$ cat src/rtl/spmv_hbm_rd_arbiter.sv
// Round-robin AR arbiter sharing one HBM AXI read port among NUM_REQ requesters.
// R beats are steered back in issue order using a FIFO of grant IDs.
module spmv_hbm_rd_arbiter #(
    parameter int unsigned NUM_REQ         = 2,
    parameter int unsigned ADDR_W          = 48,
    parameter int unsigned LEN_W           = 4,
    parameter int unsigned MAX_OUTSTANDING = 8
) (
    input  logic                              pcie_aclk,
    input  logic                              pcie_aresetn,
    input  logic [NUM_REQ-1:0]                s_arvalid,
    output logic [NUM_REQ-1:0]                s_arready,
    input  logic [NUM_REQ*ADDR_W-1:0]         s_araddr,
    input  logic [NUM_REQ*LEN_W-1:0]          s_arlen,
    output logic [NUM_REQ-1:0]                s_rvalid,
    input  logic [NUM_REQ-1:0]                s_rready,
    output logic                              s_rlast,
    output logic [ADDR_W-1:0]                 m_axi_hbm_araddr,
    output logic [LEN_W-1:0]                  m_axi_hbm_arlen,
    output logic [2:0]                        m_axi_hbm_arsize,
    output logic [1:0]                        m_axi_hbm_arburst,
    output logic                              m_axi_hbm_arvalid,
    input  logic                              m_axi_hbm_arready,
    input  logic                              m_axi_hbm_rvalid,
    input  logic                              m_axi_hbm_rlast,
    output logic                              m_axi_hbm_rready,
    output logic [$clog2(MAX_OUTSTANDING):0]  outstanding,
    output logic                              err_unexpected_r
);

    localparam int unsigned ID_W  = $clog2(NUM_REQ);
    localparam int unsigned PTR_W = $clog2(MAX_OUTSTANDING);
    localparam int unsigned CNT_W = PTR_W + 1;

    typedef enum logic {
        ARB_IDLE  = 1'b0,
        ARB_ISSUE = 1'b1
    } arb_state_e;

    arb_state_e         state_q, state_d;
    logic               arvalid_q, arvalid_d;
    logic [ADDR_W-1:0]  araddr_q, araddr_d;
    logic [LEN_W-1:0]   arlen_q, arlen_d;
    logic [ID_W-1:0]    last_win_q, last_win_d;
    logic [PTR_W-1:0]   wr_ptr_q, rd_ptr_q;
    logic [CNT_W-1:0]   cnt_q;
    logic               err_q;
    logic [ID_W-1:0]    fifo_q [MAX_OUTSTANDING];

    logic               win_valid;
    logic [ID_W-1:0]    win_id;
    logic [ADDR_W-1:0]  win_addr;
    logic [LEN_W-1:0]   win_len;
    logic               grant;
    logic               pop;
    logic               fifo_empty;
    logic               fifo_full;
    logic [ID_W-1:0]    head_dst;

    assign fifo_empty = (cnt_q == '0);
    assign fifo_full  = (cnt_q == CNT_W'(MAX_OUTSTANDING));
    assign head_dst   = fifo_q[rd_ptr_q];

    // Cyclic search for the first valid requester after the last winner.
    always_comb begin
        win_valid = 1'b0;
        win_id    = '0;
        win_addr  = '0;
        win_len   = '0;
        for (int unsigned k = 1; k <= NUM_REQ; k++) begin
            for (int unsigned i = 0; i < NUM_REQ; i++) begin
                if (!win_valid && s_arvalid[i] && (((32'(last_win_q) + k) % NUM_REQ) == i)) begin
                    win_valid = 1'b1;
                    win_id    = ID_W'(i);
                    win_addr  = s_araddr[i*ADDR_W +: ADDR_W];
                    win_len   = s_arlen[i*LEN_W +: LEN_W];
                end
            end
        end
    end

    // AR FSM: grant and latch in IDLE, hold arvalid in ISSUE until accepted.
    always_comb begin
        state_d    = state_q;
        arvalid_d  = arvalid_q;
        araddr_d   = araddr_q;
        arlen_d    = arlen_q;
        last_win_d = last_win_q;
        grant      = 1'b0;
        case (state_q)
            ARB_IDLE: begin
                if (win_valid && !fifo_full) begin
                    grant      = 1'b1;
                    araddr_d   = win_addr;
                    arlen_d    = win_len;
                    last_win_d = win_id;
                    arvalid_d  = 1'b1;
                    state_d    = ARB_ISSUE;
                end
            end
            ARB_ISSUE: begin
                if (m_axi_hbm_arready) begin
                    arvalid_d = 1'b0;
                    state_d   = ARB_IDLE;
                end
            end
            default: begin
                arvalid_d = 1'b0;
                state_d   = ARB_IDLE;
            end
        endcase
    end

    always_comb begin
        s_arready = '0;
        for (int unsigned i = 0; i < NUM_REQ; i++) begin
            if (grant && (win_id == ID_W'(i))) begin
                s_arready[i] = 1'b1;
            end
        end
    end

    // R steering: only the FIFO head requester sees valid and drives ready.
    always_comb begin
        s_rvalid         = '0;
        m_axi_hbm_rready = 1'b0;
        for (int unsigned i = 0; i < NUM_REQ; i++) begin
            if (!fifo_empty && (head_dst == ID_W'(i))) begin
                s_rvalid[i]      = m_axi_hbm_rvalid;
                m_axi_hbm_rready = s_rready[i];
            end
        end
    end

    assign pop = m_axi_hbm_rvalid & m_axi_hbm_rready & m_axi_hbm_rlast;

    always_ff @(posedge pcie_aclk or negedge pcie_aresetn) begin
        if (!pcie_aresetn) begin
            state_q    <= ARB_IDLE;
            arvalid_q  <= 1'b0;
            araddr_q   <= '0;
            arlen_q    <= '0;
            last_win_q <= ID_W'(NUM_REQ - 1);
        end else begin
            state_q    <= state_d;
            arvalid_q  <= arvalid_d;
            araddr_q   <= araddr_d;
            arlen_q    <= arlen_d;
            last_win_q <= last_win_d;
        end
    end

    always_ff @(posedge pcie_aclk or negedge pcie_aresetn) begin
        if (!pcie_aresetn) begin
            wr_ptr_q <= '0;
            rd_ptr_q <= '0;
            cnt_q    <= '0;
            err_q    <= 1'b0;
        end else begin
            if (grant) begin
                wr_ptr_q <= wr_ptr_q + PTR_W'(1);
            end
            if (pop) begin
                rd_ptr_q <= rd_ptr_q + PTR_W'(1);
            end
            case ({grant, pop})
                2'b10:   cnt_q <= cnt_q + CNT_W'(1);
                2'b01:   cnt_q <= cnt_q - CNT_W'(1);
                default: cnt_q <= cnt_q;
            endcase
            if (m_axi_hbm_rvalid && fifo_empty) begin
                err_q <= 1'b1;
            end
        end
    end

    // Order-FIFO storage needs no reset; pointers and count define validity.
    always_ff @(posedge pcie_aclk) begin
        if (grant) begin
            fifo_q[wr_ptr_q] <= win_id;
        end
    end

    assign m_axi_hbm_araddr  = araddr_q;
    assign m_axi_hbm_arlen   = arlen_q;
    assign m_axi_hbm_arsize  = 3'b101;
    assign m_axi_hbm_arburst = 2'b01;
    assign m_axi_hbm_arvalid = arvalid_q;
    assign s_rlast           = m_axi_hbm_rlast;
    assign outstanding       = cnt_q;
    assign err_unexpected_r  = err_q;

endmodule

$ cat config.mk
export PLATFORM = asap7
export DESIGN_NAME = spmv_hbm_rd_arbiter
export DESIGN_NICKNAME = d
export VERILOG_FILES = /design/src/rtl/spmv_hbm_rd_arbiter.sv
export SDC_FILE = /design/constraint.sdc
export NUM_CORES = 1
export LEC_CHECK = 0
export BUFFER_PORTS_ARGS = -buffer_cell BUFx2_ASAP7_75t_R
export CORE_MARGIN = 2.5
export CORE_UTILIZATION = 40
export CORNER = BC
export CTS_BUF_LIST = BUFx4_ASAP7_75t_R BUFx8_ASAP7_75t_R
export CTS_CLUSTER_DIAMETER = 30
export CTS_CLUSTER_SIZE = 40
export DETAILED_ROUTE_END_ITERATION = 8
export PLACE_DENSITY = 0.68
export SLEW_MARGIN = 30
export SYNTH_ARGS = -nofsm -noshare
export SYNTH_HDL_FRONTEND = slang
export SYNTH_SLANG_ARGS = --single-unit
$ cat constraint.sdc
# times in ps, capacitances in fF
create_clock -name pcie_aclk -period 295 [get_ports pcie_aclk]
set_clock_uncertainty 20 [all_clocks]
set_input_delay 14.75 -clock pcie_aclk [delete_from_list [all_inputs] [get_ports pcie_aclk]]
set_output_delay 14.75 -clock pcie_aclk [all_outputs]
set_load 0.5 [all_outputs]
Yosys cells after proc, flatten, opt, wreduce, memory -nomap -nowiden

Memories as Yosys holds them, arrays and structs flattened.
Index checks and enable logic that the tools add are counted.
Widths: inputs -> output; s select.

Memories: 1
Input port bits: 113
RAM bits: 8
Bits in registers: 66
Output and inout bits: 69
Logic and storage cells: 81

Bitwise operators: 5
Reductions and logical operators: 24
Equal/unequal tests: 5
Add/sub/neg operators: 6
Multiplexer cells: 31

Memories:

| memory | depth | bits a word | rd ports | clocked after Yosys merged registers in | wr ports | line | source |
|---|---|---|---|---|---|---|---|
| fifo_q | 8     | 1           | 1        | 0                                       | 1        | 48   | `logic [ID_W-1:0] fifo_q [MAX_OUTSTANDING];` |

Operators by type and width:

| cell                | count |
|---|---|
| $mux 48             | 4 |
| $logic_not 32->1    | 2 |
| $mux 1              | 20 |
| $mux 4              | 4 |
| $logic_and 1x1->1   | 13 |
| $pmux 4 s2          | 1 |
| $add 3x1->3 const B | 2 |
| $logic_not 1->1     | 5 |
| $add 4x1->4 const B | 1 |
| $eq 4x4->1 const B  | 1 |
| $logic_not 4->1     | 1 |
| $ne 2x2->1 const B  | 2 |
| $pmux 1 s2          | 2 |
| $reduce_and 2->1    | 2 |
| $sub 4x1->4 const B | 1 |
| $not 1->1           | 3 |
| $add 1x1->1 const B | 2 |
| $and 1x1->1         | 2 |
| $eq 2x1->1 const B  | 1 |
| $eq 2x2->1 const B  | 1 |
| $reduce_bool 2->1   | 1 |

Depth between registers and ports, before layout

Gate-level depths: netlist of the first run.

Depth in word-level cells: 21
Depth in mapped cells: 11
Depth with buffers taken out: 11

Least setup slack after synthesis of the first run

Ideal clock, no wire load.

Path type: register -> register
From: register rd_ptr_q[0]
To: register cnt_q[2] (netlist: outstanding[2])
Setup slack: 20.3 ps
Arrival: 239.4 ps
Data required time: 259.7 ps
Stages on the path, launching flop included: 12
Cells stage by stage: DFFASRHQNx1 > INVx1 > AO21x1 > OAI22x1 > OR3x2 > AO21x2 > INVx1 > FAx1 > INVx1 > AO21x1 > OA22x2 > XNOR2x1

Cells in the longest elaborated chain, start to end: 9

RTL lines:

| what                                            | line | source |
|---|---|---|
| start, declared                                 | 45   | `logic [PTR_W-1:0] wr_ptr_q, rd_ptr_q;` |
| start signal, assigned                          | 164  | `rd_ptr_q <= rd_ptr_q + PTR_W'(1);` |
| $mem_v2 8x1 *                                   | --   |  |
| $not 1->1                                       | 128  | `if (!fifo_empty && (head_dst == ID_W'(i))) begin` |
| $logic_and 1x1->1                               | 128  |  |
| $mux 1                                          | 128  |  |
| $mux 1 *                                        | 128  |  |
| $and 1x1->1 * (2 in a row)                      | 135  | `assign pop = m_axi_hbm_rvalid & m_axi_hbm_rready & m_axi_hbm_rlast;` |
| $eq 2x1->1 or $eq 2x2->1 (tied branches)        | 166  | `case ({grant, pop})` |
| $pmux 4 s2 or $reduce_bool 2->1 (tied branches) | --   |  |
| end signal, assigned                            | 167  | `2'b10: cnt_q <= cnt_q + CNT_W'(1);` |
| end signal, assigned                            | 168  | `2'b01: cnt_q <= cnt_q - CNT_W'(1);` |
| end signal, assigned                            | 169  | `default: cnt_q <= cnt_q;` |
| end, declared                                   | 46   | `logic [CNT_W-1:0] cnt_q;` |

Every way passes the cells marked *; elsewhere a longest branch is shown, timed or not.
A chain may end at the register's enable or synchronous reset.

Final worst setup path of the first run

Ends and elaborated chain as after synthesis.

==> flow_summary.json, run 1 <==
{
  "status": "complete, no violations",
  "die_area_um2": 281.4,
  "synth.largest_area_cell": "DFFASRHQNx1",
  "slowest_stage": "DFFASRHQNx1",
  "grt_overflow": 0,
  "holdWs_ps": 3.983,
  "ys.warnings.count": 1,
  "rows": 42,
  "ys_top_cells_by_area": "DFFASRHQNx1 (45%), AO221x1 (14%), OA21x2 (11%)",
  "r2r_cells": 11,
  "cp_max_fo": 7,
  "path_cells": "INVx1 > AO21x1 > OAI22x1 > OR3x2 > AO21x2 > INVx1 > FAx1 > INVx1 > AO21x1 > OA22x2 > XNOR2x1",
  "synth_top_area_frac": 0.4511,
  "area_delta_synth_final_pct": 69.40,
  "grt_pass1_vias": 4904,
  "slowest_delay_ps": 58,
  "fin_cells": 973,
  "hold_path.class": "in2async",
  "cts_buffer_depth": 2,
  "setup_viol": 0,
  "cellPowerDensity_mw_per_mm2": 27420,
  "numPortBuffers": 176,
  "grt_usage": 0.07536,
  "dp_slack_ps": 18.05,
  "r2r_end": "outstanding[2]",
  "cap_violations": 0,
  "cp-start-kind": "flop",
  "grt_pass1_wl_mm": 2.714,
  "report.final.slew_viol_count": 0,
  "crit_top_cell": "INVx1",
  "timing.final.ws_setup_ps": 18.83,
  "start_util": 0.4174,
  "cp-startpoint": "rd_ptr_q[0]",
  "finalSetupTns_ps": 0,
  "wl_m4_um": 241,
  "m2Wirelength_um": 679,
  "synth_cell_type_count": 32,
  "netlist_area_um2": 55.46,
  "critPathKind": "reg2reg",
  "dpl.hpwl_mm": 1.291,
  "r2r-start": "rd_ptr_q[0]",
  "drtPass1Iterations": 4,
  "drtIter0Drc": 233,
  "hold_viol": 0,
  "syn_inst": 373,
  "post-route-util": 0.7070,
  "drtAntennaViolNets": 0,
  "die_h_um": 16.78,
  "dr_total_vias": 5977,
  "ys_ff_latch": 74,
  "synth.avg_cell_area_um2": 0.1487,
  "h-tree-depth": 3,
  "slew_headroom": 0.5516,
  "cts_buffers": 9,
  "period_share": 0.9362,
  "die_w_um": 16.78,
  "tightest_slew_ps": 143.5,
  "end_kind": "flop",
  "arrival_ps": 292,
  "peakVddDrop_mv": 8.061,
  "cts_sinks": 74,
  "grt_max_degree": 61,
  "min_period_ps": 276.2,
  "nets": 998,
  "drive_gt1_frac": 0.6355,
  "core_area_um2": 132.9,
  "dp_cells": 679,
  "reg2reg_slack_ps": 19,
  "drc": 0,
  "pin_count": 182,
  "design_area_um2": 93.95,
  "rsz0062_at_grt": "false",
  "worstPathRequired_ps": 311,
  "root_buffer": "BUFx4",
  "dpl_cell_area_um2": 72.23,
  "fmax_ghz": 3.621,
  "wl_mm": 2.060,
  "n_antenna_cell": 0,
  "wire_per_inst_um": 2.117,
  "postCtsSetupBuffers": 0,
  "yosysSeqAreaShare": 0.4932,
  "clkTransAtPathRegs_ps": 19,
  "endpoint": "outstanding[2]",
  "fin_total_pwr_mw": 2.577,
  "cts_tree": "built",
  "vias_per_cell": 6.143,
  "wl_m3_um": 970,
  "gp_congestion": 0.5575,
  "insertion_delay_ps": 47,
  "p_leak_nw": 46.61
}
## placed cells by master, fill, tap and decap left out, drive strengths merged, types with 2 or more instances in the layout
cell,instances
TIEHI,69
TIELO,2
NAND3,2
DFFASRHQN,66
OR2,4
AO221,52
DFFHQN,8
OAI22,2
XNOR2,9
OR3,4
NOR2,6
INV,76
AND4,3
AND2,9
AO21,14
OAI21,4
NAND2,14
AOI21,2
BUF,472
AND3,7
OA21,60
## logic make-up (layout without fill, tap and decap cells)
logic type	Yosys count	count (layout)	share of synthesized area
adder cells (fa/ha/maj)	1	1	0.003680
buffers and inverters	101	548	0.09858
other	2	71	0.001577
AND/OR/NAND/NOR	50	50	0.08386
XOR/XNOR	9	9	0.02681
AO/OA/AOI/OAI	136	136	0.2923
flip-flops	74	74	0.4932
## cells in the mapped netlist, drive strengths merged
library cell and count:
INV 69, DFFASRHQN 66, OA21 60, AO221 52, BUF 32, AO21 14, NAND2 14, AND2 9
XNOR2 9, DFFHQN 8, AND3 7, NOR2 6, OAI21 4, OR2 4, OR3 4, AND4 3
AOI21 2, NAND3 2, OAI22 2, FA 1, OA211 1, OA22 1, OR4 1, TIEHI 1
TIELO 1
## routing by layer
| metal | up-vias | track usage | part of all wire |
|---|---|---|---|
| M3 | 539 | 0.1431 | 0.47 |
| M5 | 0 | 0.03801 | 0.082 |
| M1 | 2227 | - | - |
| M2 | 3082 | 0.1536 | 0.33 |
| M4 | 129 | 0.03583 | 0.12 |
| M7 | - | 0 | 0 |
| M6 | 0 | 0 | 0 |
## critical path, delay by kind of cell (launching register included)
kind	cells	cell delay [ps]
adders and majority gates	1	14
and+or+nand+nor	1	28
DFF	1	58
buffers and inverters	3	44
AOI/OAI and AO/OA	5	84
xor gates and xnor gates	1	15
## report_power, final
group | internal (mW) | leakage [nW] | total, mW | switching (mW)
Sequential | 0.696 | 9.11 | 0.806 | 0.110
Clock | 0.0858 | 1.06 | 0.227 | 0.141
Combinational | 0.911 | 36.4 | 1.54 | 0.632
## cell type report
cell class | count | area [um^2]
Tie cell | 71 | 3.106
Multi-Input combinational cell | 196 | 22.56
Clock buffer | 9 | 0.9185
Timing Repair Buffer | 463 | 34.00
Inverter | 69 | 3.033
Tap cell | 84 | 2.449
Clock inverter | 7 | 0.5395
Sequential cell | 74 | 27.35
Fill cell | 619 | 38.93
## flip-flops by register name, summed over array words and instances, names as in the netlist
register	flops
last_win_q	1
state_q	1
m_axi_hbm_arlen	4
rd_ptr_q	3
m_axi_hbm_arvalid	1
wr_ptr_q	3
outstanding	4
m_axi_hbm_araddr	48
fifo_q	8
err_unexpected_r	1
## worst min-delay path by stage
stage | end | from | slack [ps] | depth (start not counted)
2_1_floorplan | last_win_q | pcie_aresetn | -31 | 0
5_1_grt | outstanding[1] | s_rready[1] | 5 | 6
3_5_place_dp | state_q | m_axi_hbm_arready | 4 | 2
4_1_cts | m_axi_hbm_arlen[0] | s_arlen[4] | -28 | 3
3_3_place_gp | state_q | m_axi_hbm_arready | 4 | 2
6_report | m_axi_hbm_araddr[16] | pcie_aresetn | 4 | 5
## timing repair
action                                 4_1_cts  5_1_grt
resized for setup                            0        0
hold buffers                               142      136
endpoints found under the hold margin       89       56
(Power assumes the default switching activity.)
==> run 2, diff against run 1 <==
--- a/config.mk
+++ b/config.mk
@@ -7,13 +7,13 @@
 export LEC_CHECK = 0
 export BUFFER_PORTS_ARGS = -buffer_cell BUFx2_ASAP7_75t_R
 export CORE_MARGIN = 2.5
-export CORE_UTILIZATION = 40
+export CORE_UTILIZATION = 39
 export CORNER = BC
 export CTS_BUF_LIST = BUFx4_ASAP7_75t_R BUFx8_ASAP7_75t_R
 export CTS_CLUSTER_DIAMETER = 30
 export CTS_CLUSTER_SIZE = 40
 export DETAILED_ROUTE_END_ITERATION = 8
-export PLACE_DENSITY = 0.68
+export PLACE_DENSITY = 0.66
 export SLEW_MARGIN = 30
 export SYNTH_ARGS = -nofsm -noshare
 export SYNTH_HDL_FRONTEND = slang
==> flow_summary.json, run 2 (synthesis gave the netlist of run 1 again) <==
{
  "drc": 0,
  "busiest_layer": "M2",
  "design_area_um2": 93.95,
  "grt_max_degree": 57,
  "wl_m4_um": 266,
  "wl_mm": 2.057,
  "hold_path.class": "in2reg",
  "period_share": 0.9632,
  "slew_headroom": 0.6265,
  "die_area_um2": 286.5,
  "cp_max_fo": 7,
  "start_util": 0.4021,
  "worstPathRequired_ps": 308,
  "fmax_ghz": 3.519,
  "report.final.slew_viol_count": 0,
  "drtIter0Drc": 146,
  "cts_tree": "built",
  "dpl_cell_area_um2": 72.29,
  "hold_viol": 0,
  "holdWs_ps": 1.339,
  "m3_usage": 0.1398,
  "pin_count": 182,
  "rows": 43,
  "timing.final.ws_setup_ps": 10.84,
  "grt_usage": 0.07342,
  "p_leak_nw": 46.52,
  "grt_overflow": 0,
  "cap_violations": 0,
  "postCtsSetupBuffers": 0,
  "grt_pass1_vias": 4963,
  "n_antenna_cell": 0,
  "setup_viol": 0,
  "core_area_um2": 137.9,
  "clkTransAtPathRegs_ps": 17,
  "cts_buffers": 9,
  "critPathKind": "reg2reg",
  "die_w_um": 16.93,
  "arrival_ps": 297,
  "layout_common_cells": "BUFx2 (454), TIEHIx1 (69), INVx1 (68), DFFASRHQNx1 (66), OA21x2 (60)",
  "cellPowerDensity_mw_per_mm2": 27350,
  "area_delta_synth_final_pct": 69.40,
  "cts_buffer_depth": 2,
  "status": "complete, no violations",
  "fin_cells": 974,
  "grtUsagem2": 0.1499,
  "die_h_um": 16.93,
  "largest_reg_flops": 48,
  "drive_gt1_frac": 0.6351,
  "peakVddDrop_mv": 9.095,
  "min_period_ps": 284.2,
  "dp_slack_ps": 17.12,
  "numPortBuffers": 176,
  "m2Wirelength_um": 676,
  "finalSetupTns_ps": 0,
  "wire_per_inst_um": 2.112,
  "insertion_delay_ps": 47,
  "wl_m3_um": 927,
  "end_kind": "flop",
  "rsz0062_at_grt": "false",
  "grt_pass1_wl_mm": 2.665,
  "final_common_cell": "BUFx2",
  "ctsHoldBuffers": 142,
  "tightest_slew_ps": 119.5,
  "cts_sinks": 74,
  "post-route-util": 0.6812,
  "fin_total_pwr_mw": 2.569,
  "root_buffer": "BUFx4",
  "dr_total_vias": 5996,
  "use_m4": 0.03557,
  "cp-start-kind": "flop",
  "dp_cells": 681,
  "drtAntennaViolNets": 0,
  "post_cts_resized": 0,
  "nets": 998,
  "drtPass1Iterations": 6,
  "vias_per_cell": 6.156,
  "gp_congestion": 0.5618,
  "h-tree-depth": 3,
  "dpl.hpwl_mm": 1.306
}
-- run 2: changes by cell type in the layout (fill, tap and decap cells not counted) --
cell	change
INVx3	-3
BUFx4	+1
INVx2	+1
-- run 2: worst paths after layout --
path	startpoint	endpoint	slack (ps)	cells past startpoint
min	s_rready[0]	outstanding[0]	1	6
max reg2reg	rd_ptr_q[0]	outstanding[2]	11	11
min in group asynchronous	pcie_aresetn	m_axi_hbm_araddr[16]	9	5
max	rd_ptr_q[0]	outstanding[2]	11	11
min reg2reg	outstanding[0]	outstanding[0]	26	1
max in group asynchronous	pcie_aresetn	last_win_q	187	5
-- run 2: critical path, cell delays in order, from the launching register on --
cell	delay [ps]
DFFASRHQNx1	59
INVx1	22
AO21x1	19
OAI22x1	15
OR3x2	28
AO21x2	22
INVx1	11
FAx1	14
INVx1	13
AO21x1	13
OA22x2	18
XNOR2x1	15
-- run 2: layer usage --
layer,share of wire,up-vias
M5,0.091,0
M2,0.33,3118
M3,0.45,540
M4,0.13,112
M1,-,2226
M6,0,0
M7,0,-
-- run 2: power by group --
part           switching, mW  internal, mW
registers              0.111         0.697
clock network          0.134        0.0895
logic                  0.629         0.909
-- run 2: area by class of cell --
cell class | count | area [um^2]
fill | 668 | 43.97
timing repair buffer | 463 | 34.00
sequential | 74 | 27.35
multi-input combinational | 196 | 22.56
tie | 71 | 3.106
inverter | 69 | 3.033
tap | 86 | 2.508
clock buffer | 10 | 1.021
clock inverter | 5 | 0.3791
==> run 3, diff against run 2 <==
--- a/config.mk
+++ b/config.mk
@@ -5,7 +5,7 @@
 export SDC_FILE = /design/constraint.sdc
 export NUM_CORES = 1
 export LEC_CHECK = 0
-export BUFFER_PORTS_ARGS = -buffer_cell BUFx2_ASAP7_75t_R
+export BUFFER_PORTS_ARGS = -buffer_cell BUFx4_ASAP7_75t_R
 export CORE_MARGIN = 2.5
 export CORE_UTILIZATION = 39
 export CORNER = BC
==> flow_summary.json, run 3 (synthesis gave the netlist of run 1 again) <==
{
  "status": "complete, no violations",
  "hold_viol": 0,
  "seqPwrFrac": 0.299,
  "fmax_ghz": 3.541,
  "critPathKind": "reg2reg",
  "cap_violations": 0,
  "grt_pass1_wl_mm": 2.738,
  "vias_per_cell": 6.266,
  "core_area_um2": 137.9,
  "grt_usage": 0.07606,
  "dp_slack_ps": 18.07,
  "dr_total_vias": 5871,
  "wl_m4_um": 281,
  "dpl_cell_area_um2": 77.30,
  "holdWs_ps": 2.383,
  "largest_reg_flops": 48,
  "cp_max_fo": 7,
  "die_w_um": 16.93,
  "tightest_slew_ps": 105.0,
  "insertion_delay_ps": 47,
  "start_util": 0.4021,
  "use_m4": 0.04518,
  "period_share": 0.9573,
  "end_kind": "flop",
  "gp_congestion": 0.5499,
  "dpl.hpwl_mm": 1.339,
  "cts_buffer_depth": 2,
  "cellPowerDensity_mw_per_mm2": 27790,
  "m3_usage": 0.1376,
  "timing.final.ws_setup_ps": 12.58,
  "dp_cells": 679,
  "clkPwrFrac": 0.083,
  "report.final.slew_viol_count": 0,
  "cts_buffers": 9,
  "n_antenna_cell": 0,
  "fin_total_pwr_mw": 2.692,
  "drtIter0Drc": 148,
  "clkTransAtPathRegs_ps": 19,
  "cts_sinks": 74,
  "busiest_layer": "M2",
  "hold_path.class": "in2reg",
  "worstPathRequired_ps": 308,
  "final_common_cell": "BUFx2",
  "drc": 0,
  "p_switching_uw": 869.6,
  "design_area_um2": 96.87,
  "drtPass1Iterations": 4,
  "wire_per_inst_um": 2.113,
  "fin_cells": 937,
  "peakVddDrop_mv": 9.543,
  "m2Wirelength_um": 659,
  "netSwitchingFraction": 0.3230,
  "rsz0062_at_grt": "false",
  "numPortBuffers": 176,
  "grt_pass1_vias": 4922,
  "post-route-util": 0.7023,
  "drtAntennaViolNets": 0,
  "intPower_mw": 1.822,
  "pin_count": 182,
  "die_h_um": 16.93,
  "slew_headroom": 0.6719,
  "drive_gt1_frac": 0.6193,
  "arrival_ps": 296,
  "root_buffer": "BUFx4",
  "wl_m3_um": 882,
  "grt_max_degree": 66,
  "wl_mm": 1.980,
  "h-tree-depth": 3,
  "die_area_um2": 286.5,
  "grt_overflow": 0,
  "p_leak_nw": 51.35,
  "rows": 43,
  "post_cts_resized": 0,
  "cp-start-kind": "flop",
  "combPwrFrac": 0.618,
  "nets": 960,
  "area_delta_synth_final_pct": 74.66,
  "min_period_ps": 282.4,
  "layout_common_cells": "BUFx2 (240), BUFx4 (186), TIEHIx1 (69), INVx1 (68), DFFASRHQNx1 (66)",
  "grtUsagem2": 0.1571,
  "setup_viol": 0,
  "cts_tree": "built",
  "finalSetupTns_ps": 0
}
==> run 3: cell count changes in the layout (fill, tap and decap cells not counted), moves of 2 or more <==
cell | previous run | this run
BUFx2 | 454 | 240
BUFx3 | 7 | 4
INVx2 | 3 | 5
BUFx16f | 0 | 2
BUFx4 | 10 | 186
==> run 3: repair_timing <==
| action | CTS | global route |
|---|---|---|
| setup buffers | 0 | 0 |
| endpoints found under the setup margin | 0 | 0 |
| endpoints found under the hold margin | 123 | 34 |
| hold buffers | 142 | 98 |
==> run 3: final cells by class <==
| cell class | instances | area, um^2 |
|---|---|---|
| Fill cell | 684 | 41.06 |
| Timing Repair Buffer | 425 | 36.89 |
| Sequential cell | 74 | 27.35 |
| Multi-Input combinational cell | 196 | 22.56 |
| Tie cell | 71 | 3.106 |
| Inverter | 69 | 3.033 |
| Tap cell | 86 | 2.508 |
| Clock buffer | 10 | 1.021 |
| Clock inverter | 6 | 0.4082 |
==> run 3: worst paths after layout <==
check                             start              endpoint  slack [ps]  depth (start not counted)
max reg2reg                 rd_ptr_q[0]        outstanding[2]          13                         11
min                        s_araddr[20]  m_axi_hbm_araddr[20]           2                          5
min in group asynchronous  pcie_aresetn            last_win_q          15                          7
max                         rd_ptr_q[0]        outstanding[2]          13                         11
max in group asynchronous  pcie_aresetn  m_axi_hbm_araddr[46]         158                          9
min reg2reg                   fifo_q[2]             fifo_q[2]          25                          2
==> run 3: power by group through the flow <==
| stage | Clock, mW | Combinational (mW) | Sequential [mW] |
|---|---|---|---|
| after floorplan | 0 | 0.866 | 0.795 |
| after global placement | 0 | 1.29 | 0.816 |
| after detailed placement | 0 | 1.30 | 0.819 |
| after CTS | 0.227 | 1.52 | 0.808 |
| after global routing | 0.241 | 1.73 | 0.816 |
| final | 0.224 | 1.66 | 0.806 |
==> run 3: routing by layer <==
layer  up-vias  share of wire
M5           0          0.079
M7           -              0
M1        2153              -
M3         502           0.45
M2        3084           0.33
M4         132           0.14
M6           0              0
==> run 3: critical path, cell delays in order (launching register included) <==
cell and delay [ps]:
DFFASRHQNx1 58, INVx1 21, AO21x1 19, OAI22x1 15, OR3x2 28, AO21x2 21
INVx1 11, FAx1 14, INVx1 14, AO21x1 14, OA22x2 18, XNOR2x1 15
